--- src/rtl/fetch_decode_if.sv ---
// Bundle of the imem fetch port, the decoded-operand handshake toward the ALU
// and the retire/writeback port coming back from downstream.
// The master side is the fetch/decode stage itself; the slave side is its environment.
interface fetch_decode_if;
  logic        imem_req;
  logic [15:0] imem_addr;
  logic        imem_rvalid;
  logic [31:0] imem_rdata;

  logic        id_valid;
  logic        id_ready;
  logic [5:0]  id_opcode;
  logic [4:0]  id_shamt;
  logic [4:0]  id_funct;
  logic [31:0] id_s1;
  logic [31:0] id_s2;
  logic [15:0] id_const;
  logic [25:0] id_jump_addr;
  logic [15:0] id_pc;
  logic        id_wb_en;
  logic [4:0]  id_wb_dst;

  logic        ret_valid;
  logic        ret_wb_en;
  logic [31:0] ret_wb_data;
  logic        ret_redirect;
  logic [15:0] ret_pc_new;

  logic        illegal;

  modport master (
    output imem_req, imem_addr,
    input  imem_rvalid, imem_rdata,
    output id_valid, id_opcode, id_shamt, id_funct, id_s1, id_s2,
           id_const, id_jump_addr, id_pc, id_wb_en, id_wb_dst,
    input  id_ready,
    input  ret_valid, ret_wb_en, ret_wb_data, ret_redirect, ret_pc_new,
    output illegal
  );

  modport slave (
    input  imem_req, imem_addr,
    output imem_rvalid, imem_rdata,
    input  id_valid, id_opcode, id_shamt, id_funct, id_s1, id_s2,
           id_const, id_jump_addr, id_pc, id_wb_en, id_wb_dst,
    output id_ready,
    output ret_valid, ret_wb_en, ret_wb_data, ret_redirect, ret_pc_new,
    input  illegal
  );
endinterface

--- src/rtl/fetch_decode.sv ---
// Multi-cycle fetch/decode/operand stage feeding the ALU. Owns the PC and the
// 32x32 register file and keeps exactly one instruction in flight:
// FETCH -> WAIT (for imem) -> ISSUE (to ALU) -> RETIRE (writeback, next PC).
module fetch_decode #(
  parameter logic [15:0] RESET_PC = 16'h0000,
  parameter logic [15:0] PC_INC   = 16'd1
) (
  input  logic          clk,
  input  logic          rst_n,
  fetch_decode_if.master bus
);

  typedef enum logic [2:0] {
    S_IDLE,
    S_FETCH,
    S_WAIT,
    S_ISSUE,
    S_RETIRE
  } state_t;

  state_t      r_state;
  logic [15:0] r_pc;
  logic        r_imem_req;
  logic        r_illegal;
  logic        r_id_valid;
  logic [5:0]  r_id_opcode;
  logic [4:0]  r_id_shamt;
  logic [4:0]  r_id_funct;
  logic [31:0] r_id_s1;
  logic [31:0] r_id_s2;
  logic [15:0] r_id_const;
  logic [25:0] r_id_jump_addr;
  logic [15:0] r_id_pc;
  logic        r_id_wb_en;
  logic [4:0]  r_id_wb_dst;
  logic [31:0] r_rf [32];

  logic [5:0]  w_opcode;
  logic [4:0]  w_funct;
  logic [4:0]  w_rs;
  logic [4:0]  w_rt;
  logic [4:0]  w_rd;
  logic        w_legal;
  logic        w_wb_en;
  logic [4:0]  w_wb_dst;
  logic [31:0] w_s1;
  logic [31:0] w_s2;
  logic [15:0] w_pc_next;
  logic        w_rf_we;

  assign w_opcode  = bus.imem_rdata[31:26];
  assign w_rs      = bus.imem_rdata[25:21];
  assign w_rt      = bus.imem_rdata[20:16];
  assign w_rd      = bus.imem_rdata[15:11];
  assign w_funct   = bus.imem_rdata[4:0];
  assign w_pc_next = r_pc + PC_INC;

  // r0 is hardwired to zero on the read side regardless of array contents
  assign w_s1 = (w_rs == 5'd0) ? 32'd0 : r_rf[w_rs];
  assign w_s2 = (w_rt == 5'd0) ? 32'd0 : r_rf[w_rt];

  // Writeback only on the retire pulse of an instruction that owns a non-r0 destination
  assign w_rf_we = (r_state == S_RETIRE) && bus.ret_valid && bus.ret_wb_en &&
                   r_id_wb_en && (r_id_wb_dst != 5'd0);

  // Legality and destination-register selection from the raw instruction word
  always_comb begin
    w_legal  = 1'b0;
    w_wb_en  = 1'b0;
    w_wb_dst = 5'd0;
    if (w_opcode == 6'd0) begin
      w_legal  = (w_funct <= 5'd8);
      w_wb_en  = 1'b1;
      w_wb_dst = w_rd;
    end else if (w_opcode <= 6'd16) begin
      w_legal = 1'b1;
      if (w_opcode <= 6'd4) begin
        w_wb_en  = 1'b1;
        w_wb_dst = w_rs;
      end else if (w_opcode == 6'd16) begin
        w_wb_en  = 1'b1;
        w_wb_dst = w_rt;
      end
    end
  end

  // Register file: cleared on reset, written only when an instruction retires
  always_ff @(posedge clk or negedge rst_n) begin
    if (!rst_n) begin
      for (int i = 0; i < 32; i++) r_rf[i] <= 32'd0;
    end else if (w_rf_we) begin
      r_rf[r_id_wb_dst] <= bus.ret_wb_data;
    end
  end

  // Control FSM with registered request/valid/illegal outputs and the decoded bundle
  always_ff @(posedge clk or negedge rst_n) begin
    if (!rst_n) begin
      r_state        <= S_IDLE;
      r_pc           <= RESET_PC;
      r_imem_req     <= 1'b0;
      r_illegal      <= 1'b0;
      r_id_valid     <= 1'b0;
      r_id_opcode    <= 6'd0;
      r_id_shamt     <= 5'd0;
      r_id_funct     <= 5'd0;
      r_id_s1        <= 32'd0;
      r_id_s2        <= 32'd0;
      r_id_const     <= 16'd0;
      r_id_jump_addr <= 26'd0;
      r_id_pc        <= 16'd0;
      r_id_wb_en     <= 1'b0;
      r_id_wb_dst    <= 5'd0;
    end else begin
      r_illegal <= 1'b0;
      case (r_state)
        S_IDLE: begin
          r_state    <= S_FETCH;
          r_imem_req <= 1'b1;
        end
        S_FETCH: begin
          r_state    <= S_WAIT;
          r_imem_req <= 1'b0;
        end
        S_WAIT: begin
          if (bus.imem_rvalid) begin
            if (w_legal) begin
              r_id_valid     <= 1'b1;
              r_id_opcode    <= w_opcode;
              r_id_shamt     <= bus.imem_rdata[10:6];
              r_id_funct     <= w_funct;
              r_id_s1        <= w_s1;
              r_id_s2        <= w_s2;
              r_id_const     <= bus.imem_rdata[15:0];
              r_id_jump_addr <= bus.imem_rdata[25:0];
              r_id_pc        <= w_pc_next;
              r_id_wb_en     <= w_wb_en;
              r_id_wb_dst    <= w_wb_dst;
              r_state        <= S_ISSUE;
            end else begin
              r_illegal  <= 1'b1;
              r_pc       <= w_pc_next;
              r_imem_req <= 1'b1;
              r_state    <= S_FETCH;
            end
          end
        end
        S_ISSUE: begin
          if (bus.id_ready) begin
            r_id_valid <= 1'b0;
            r_state    <= S_RETIRE;
          end
        end
        S_RETIRE: begin
          if (bus.ret_valid) begin
            r_pc       <= bus.ret_redirect ? bus.ret_pc_new : w_pc_next;
            r_imem_req <= 1'b1;
            r_state    <= S_FETCH;
          end
        end
        default: begin
          r_state    <= S_IDLE;
          r_imem_req <= 1'b0;
          r_id_valid <= 1'b0;
        end
      endcase
    end
  end

  assign bus.imem_req     = r_imem_req;
  assign bus.imem_addr    = r_pc;
  assign bus.illegal      = r_illegal;
  assign bus.id_valid     = r_id_valid;
  assign bus.id_opcode    = r_id_opcode;
  assign bus.id_shamt     = r_id_shamt;
  assign bus.id_funct     = r_id_funct;
  assign bus.id_s1        = r_id_s1;
  assign bus.id_s2        = r_id_s2;
  assign bus.id_const     = r_id_const;
  assign bus.id_jump_addr = r_id_jump_addr;
  assign bus.id_pc        = r_id_pc;
  assign bus.id_wb_en     = r_id_wb_en;
  assign bus.id_wb_dst    = r_id_wb_dst;

endmodule

--- src/flat_wrapper.sv ---
// flat-port wrapper written by rule: the top's interface ports become plain ports
module fetch_decode_flat 
#(
  parameter logic [15:0] RESET_PC = 16'h0000,
  parameter logic [15:0] PC_INC   = 16'd1
)
  (clk, rst_n, bus_imem_req, bus_imem_addr, bus_imem_rvalid, bus_imem_rdata, bus_id_valid, bus_id_opcode, bus_id_shamt, bus_id_funct, bus_id_s1, bus_id_s2, bus_id_const, bus_id_jump_addr, bus_id_pc, bus_id_wb_en, bus_id_wb_dst, bus_id_ready, bus_ret_valid, bus_ret_wb_en, bus_ret_wb_data, bus_ret_redirect, bus_ret_pc_new, bus_illegal);
  fetch_decode_if bus_i ();
  input  logic clk;
  input  logic rst_n;
  output wire logic [$bits(bus_i.imem_req)-1:0] bus_imem_req;
  output wire logic [$bits(bus_i.imem_addr)-1:0] bus_imem_addr;
  input wire logic [$bits(bus_i.imem_rvalid)-1:0] bus_imem_rvalid;
  input wire logic [$bits(bus_i.imem_rdata)-1:0] bus_imem_rdata;
  output wire logic [$bits(bus_i.id_valid)-1:0] bus_id_valid;
  output wire logic [$bits(bus_i.id_opcode)-1:0] bus_id_opcode;
  output wire logic [$bits(bus_i.id_shamt)-1:0] bus_id_shamt;
  output wire logic [$bits(bus_i.id_funct)-1:0] bus_id_funct;
  output wire logic [$bits(bus_i.id_s1)-1:0] bus_id_s1;
  output wire logic [$bits(bus_i.id_s2)-1:0] bus_id_s2;
  output wire logic [$bits(bus_i.id_const)-1:0] bus_id_const;
  output wire logic [$bits(bus_i.id_jump_addr)-1:0] bus_id_jump_addr;
  output wire logic [$bits(bus_i.id_pc)-1:0] bus_id_pc;
  output wire logic [$bits(bus_i.id_wb_en)-1:0] bus_id_wb_en;
  output wire logic [$bits(bus_i.id_wb_dst)-1:0] bus_id_wb_dst;
  input wire logic [$bits(bus_i.id_ready)-1:0] bus_id_ready;
  input wire logic [$bits(bus_i.ret_valid)-1:0] bus_ret_valid;
  input wire logic [$bits(bus_i.ret_wb_en)-1:0] bus_ret_wb_en;
  input wire logic [$bits(bus_i.ret_wb_data)-1:0] bus_ret_wb_data;
  input wire logic [$bits(bus_i.ret_redirect)-1:0] bus_ret_redirect;
  input wire logic [$bits(bus_i.ret_pc_new)-1:0] bus_ret_pc_new;
  output wire logic [$bits(bus_i.illegal)-1:0] bus_illegal;
  assign bus_imem_req = bus_i.imem_req;
  assign bus_imem_addr = bus_i.imem_addr;
  assign bus_i.imem_rvalid = bus_imem_rvalid;
  assign bus_i.imem_rdata = bus_imem_rdata;
  assign bus_id_valid = bus_i.id_valid;
  assign bus_id_opcode = bus_i.id_opcode;
  assign bus_id_shamt = bus_i.id_shamt;
  assign bus_id_funct = bus_i.id_funct;
  assign bus_id_s1 = bus_i.id_s1;
  assign bus_id_s2 = bus_i.id_s2;
  assign bus_id_const = bus_i.id_const;
  assign bus_id_jump_addr = bus_i.id_jump_addr;
  assign bus_id_pc = bus_i.id_pc;
  assign bus_id_wb_en = bus_i.id_wb_en;
  assign bus_id_wb_dst = bus_i.id_wb_dst;
  assign bus_i.id_ready = bus_id_ready;
  assign bus_i.ret_valid = bus_ret_valid;
  assign bus_i.ret_wb_en = bus_ret_wb_en;
  assign bus_i.ret_wb_data = bus_ret_wb_data;
  assign bus_i.ret_redirect = bus_ret_redirect;
  assign bus_i.ret_pc_new = bus_ret_pc_new;
  assign bus_illegal = bus_i.illegal;
  fetch_decode #(.RESET_PC(RESET_PC), .PC_INC(PC_INC)) u_core (.clk(clk), .rst_n(rst_n), .bus(bus_i));
endmodule
--- config.mk ---
export PLATFORM = asap7
export DESIGN_NAME = fetch_decode_flat
export DESIGN_NICKNAME = d
export VERILOG_FILES = /design/src/rtl/fetch_decode_if.sv /design/src/rtl/fetch_decode.sv /design/src/flat_wrapper.sv
export SDC_FILE = /design/constraint.sdc
export NUM_CORES = 2
export LEC_CHECK = 0
export ABC_AREA = 0
export BUFFER_PORTS_ARGS = -buffer_cell BUFx2_ASAP7_75t_R
export CORE_UTILIZATION = 38
export CORNER = BC
export CTS_BUF_LIST = BUFx2_ASAP7_75t_R
export DETAILED_ROUTE_END_ITERATION = 10
export PLACE_DENSITY = 0.6
export SKIP_CTS_REPAIR_TIMING = 1
export SLEW_MARGIN = 0
export SYNTH_ARGS = -nofsm -noshare
export SYNTH_HDL_FRONTEND = slang
export SYNTH_SLANG_ARGS = --single-unit
--- constraint.sdc ---
# times in ps, capacitances in fF
create_clock -name clk -period 230 [get_ports clk]
set_clock_uncertainty 5 [all_clocks]
set_input_delay 46 -clock clk [delete_from_list [all_inputs] [get_ports clk]]
set_output_delay 46 -clock clk [all_outputs]
set_load 5 [all_outputs]
==> flow_results.org <==
** Floorplan
- For this configuration, the core starts out at a cell density of about two fifths.
- Number of core rows :: 190
- From left edge to right edge, the die measures roughly 53 um.
- Total die area :: around 2900 sq um
- The die is around 53 um tall.
- The core region is 2640 sq um.
- For this design the top-level I/O count stands at between 200 and 300.

** Worst setup path
- Setup slack on the worst reg-to-reg path comes out at -57 ps.
- Of all nets on the critical path, the largest fanout is 6.
- Critical setup path kind :: reg -> reg
- Startpoint of the most critical setup path :: u_core.r_state[0]$_DFFE_PN0P_
- Startpoint of the worst-slack reg-to-reg timing path :: u_core.r_state[0]$_DFFE_PN0P_
- The worst setup path is launched from a register.
- Reg2Reg Capture Point :: u_core.r_rf[317]$_DFFE_PN0P_
- R2R cell count :: 10
- Crit path required time :: between 300 and 400 ps
- Cell with the largest stage delay on the worst path :: DFFASRHQNx1_ASAP7_75t_R
- The worst setup path is captured at a register.
- CP Cell Sequence :: BUFx3, AND2x4, AND5x2, AND4x2, BUFx6f, NAND2x2, BUFx6f, BUFx12f, NAND2x2, OA21x2
- Stage delay of the slowest cell on the critical path :: around 50 ps
- At the worst endpoint, the arrival time is 380 ps.

** STA
- The worst pin sits at a relative slew slack of ~56%.
- Setup repair after global routing could not meet its margin everywhere.
- The number of slew-limit violations in the final report is 0.
- The hold violation count in the final report was 0.
- Maximum clock frequency :: 3480 MHz
- Final worst path period need :: roughly 290 ps
- Setup violations remaining at the end of the flow were counted as 1,277.
- Setup WS post-layout :: -57.3 ps
- For the pin with the worst max-slew slack, the measured transition is between 100 and 150 ps.
- Share of the cycle needed by the critical path after routing :: 125%
- Final hold analysis gives a worst-case slack of ~15 ps.

** Logic synthesis
- For this run, the number of Yosys warnings is 1.
- Counting distinct cell types in the post-synthesis netlist gives 43.
- Cells after synthesis :: between 7,000 and 8,000
- After synthesis, flip-flops and latches occupy between 40% and 50% of the total area.
- In this run the cell area of the synthesized design comes to 1010 sq um.
- The most used flip-flop cell after synthesis is DFFASRHQNx1_ASAP7_75t_R.
- Number of register bits inferred by synthesis :: approximately 1,100
- Yosys attributes the largest share of cell area to DFFASRHQNx1_ASAP7_75t_R (43%), NAND2x1_ASAP7_75t_R (9.7%), AO21x1_ASAP7_75t_R (9.4%).
- Fraction of synthesis flops using an asynchronous set or reset pin :: 100%
- Top cells by instance count after synthesis :: DFFASRHQNx1_ASAP7_75t_R (1,132), NAND2x1_ASAP7_75t_R (1,121), AO21x1_ASAP7_75t_R (1,085)
- Leading cell type by number of instances after synthesis :: DFFASRHQNx1_ASAP7_75t_R
- Leading area contributor after synthesis :: DFFASRHQNx1_ASAP7_75t_R
- The share of synthesized area in the top cell type comes to a little over two fifths.
- Mean instance size in the synthesized netlist :: approximately 0.13 sq um

** Clocking
- Clk slew on worst S/H paths :: between 20 and 25 ps
- Clock buffer count from CTS :: 210
- Num Clock Sinks :: 1,132
- Max Buffers Root-to-Sink :: 4
- TritonCTS built the clock tree.
- Clock root cell :: BUFx2_ASAP7_75t_R
- Worst-Skew Late Latency :: around 120 ps
- CTS built an H-tree with a depth of 4.

** Run status
- The checks that failed: negative setup slack.
- The flow ran to the end, but the final reports show violations.

** Route
- For this block, the initial DRC count from the detailed router was ~2,700.
- Summing over every cut layer, the via total after detailed routing is 91,400.
- In the routed layout, each cell is associated on average with a via count of approximately 8.6.
- For this block, the routed nets add up to between 30 and 40 mm of wire.
- WL/cell :: 3.68 um
- Post-route ant nets :: 0
- For this run, design rule violations remaining after detail routing come to 0.
- The first detailed-routing pass took 5 iterations.

** GRT
- For this run, the total global-route usage over all layers was measured as 15.1%.
- Global-route wire length before repair :: just over 50 mm
- Vias in the first global route :: approximately 71,000
- Pin count of the biggest net entering global routing :: 56
- Summed over all layers, the global routing overflow is 0.

** Min path
- Hold crit path type :: in -> reg
- Source of the worst hold timing path :: bus_ret_wb_data[13]
- Counting instances, the worst hold path has a depth of 6.
- The worst hold path terminates at u_core.r_rf[13]$_DFFE_PN0P_.

** Pwr
- The analysis attributes to cell leakage a power of around 800 nW.
- Highest ir drop seen on vdd :: about 7000 uV
- For this design the ratio of total power to cell area is ~15,000 nW/um^2.
- Power, Total :: approximately 18 mW

** Final layout
- For this run, the number of standard cells in the final layout without fillers is around 11,000.
- In the final design database the tool counted 10,000 nets.
- Of the cells placed in the final design, the portion with a size suffix greater than 1 is about two fifths.
- The area growth from synthesis to layout is 23.3%.
- The repair_antennas step left the layout with diodes totalling 0.

** Place
- Final HPWL from detailed placement :: 26.8 mm
- Including well taps, the total number of placed cells is 9,719.
- Port buffering added between 200 and 250 buffers.
- Last weighted congestion value of the routability-driven placer :: roughly 0.63

** Run
- Max-cap violations in this run came to 0.
==> stage by stage <==
stage	TNS, ps	setup slack [ps]	utilization [%]	instance area (sq um)
2_1_floorplan	-1481	-34.8	-	1070
3_3_place_gp	-30523	-54.1	43.5	1150
3_5_place_dp	-30205	-51.2	43.5	1150
4_1_cts	-29312	-71.6	44.4	1170
5_1_grt	-39624	-57.2	47.1	1240
6_report	-34160	-57.3	47.1	1240
==> cell usage in the layout, fill, tap and decap left out, types with 27 or more instances in the layout <==
cell,netlist,layout
AND2x2_ASAP7_75t_R,183,175
AND3x1_ASAP7_75t_R,46,44
AO21x1_ASAP7_75t_R,1085,1085
AO221x1_ASAP7_75t_R,107,107
AO222x2_ASAP7_75t_R,27,27
AO22x1_ASAP7_75t_R,28,28
AO32x1_ASAP7_75t_R,51,51
AOI22x1_ASAP7_75t_R,31,31
BUFx12f_ASAP7_75t_R,0,64
BUFx2_ASAP7_75t_R,747,896
BUFx3_ASAP7_75t_R,25,607
BUFx6f_ASAP7_75t_R,1,469
DFFASRHQNx1_ASAP7_75t_R,1132,1132
INVx1_ASAP7_75t_R,674,614
INVx2_ASAP7_75t_R,1,90
NAND2x1_ASAP7_75t_R,1121,941
NAND2x2_ASAP7_75t_R,2,182
NOR2x1_ASAP7_75t_R,482,464
OA211x2_ASAP7_75t_R,672,672
OA21x2_ASAP7_75t_R,802,802
OAI21x1_ASAP7_75t_R,61,61
OR2x2_ASAP7_75t_R,59,58
OR3x1_ASAP7_75t_R,136,132
OR4x1_ASAP7_75t_R,40,38
TIEHIx1_ASAP7_75t_R,1,1132
==> critical path: cells and delay by family (launching register included) <==
family / cells / cell delay (ps)
compound gates: 1 / 17
simple gates: 5 / 107
buf+inv: 4 / 79
flops: 1 / 50
==> where the power goes <==
group	internal (mW)	leakage, nW	switching, mW	total [mW]
registers	6.65	137	0.299	6.95
clock network	1.76	14.6	2.98	4.73
logic	2.77	649	3.79	6.57
==> worst max path at each step <==
stage | end | slack, ps | cells past startpoint
6_report | u_core.r_rf[317]$_DFFE_PN0P_ | -57 | 10
5_1_grt | u_core.r_rf[317]$_DFFE_PN0P_ | -57 | 10
4_1_cts | bus_id_wb_dst[2] | -72 | 4
3_5_place_dp | u_core.bus.id_s1[8]$_DFFE_PN0P_ | -51 | 8
3_3_place_gp | u_core.bus.id_s1[21]$_DFFE_PN0P_ | -54 | 8
2_1_floorplan | u_core.bus.imem_addr[15]$_DFFE_PN0P_ | -35 | 7
==> sequential cells by signal, summed over array words and instances, names as in the netlist <==
signal,flops
u_core.bus.illegal,1
u_core.r_state,3
u_core.bus.id_wb_en,1
u_core.bus.id_pc,16
u_core.bus.id_s2,32
u_core.bus.id_valid,1
u_core.bus.imem_addr,16
u_core.r_rf,992
u_core.bus.id_wb_dst,5
u_core.bus.id_jump_addr,26
u_core.bus.id_s1,32
u_core.bus.id_opcode,6
u_core.bus.imem_req,1
==> cell families (layout without fill, tap and decap cells) <==
family	Yosys count	count (layout)	share of synthesized area [%]
buf+inv	1449	2794	8.58
other cells	1	1132	0.00434
compound gates	2915	2915	30.2
simple gates	2108	2111	18.5
xor+xnor	6	6	0.0970
flops	1132	1132	42.6
==> area by class of cell <==
class | count | area [sq um]
Timing Repair Buffer | 1772 | 186
Tie cell | 1132 | 49.5
Tap cell | 572 | 16.7
Multi-Input combinational cell | 5032 | 505
Clock inverter | 47 | 2.83
Inverter | 676 | 30.7
Fill cell | 13200 | 1400
Sequential cell | 1132 | 429
Clock buffer | 299 | 21.8
==> metal layers <==
layer	wire, um	global-route usage [%]	vias up
M4	6900	6.07	930
M2	12400	35.1	51400
M7	18	0.0636	-
M5	1170	3.04	38
M6	58	0.0968	8
M1	-	-	29500
M3	18600	29.9	9463
Note: power is estimated with default switching activity, not from simulation.
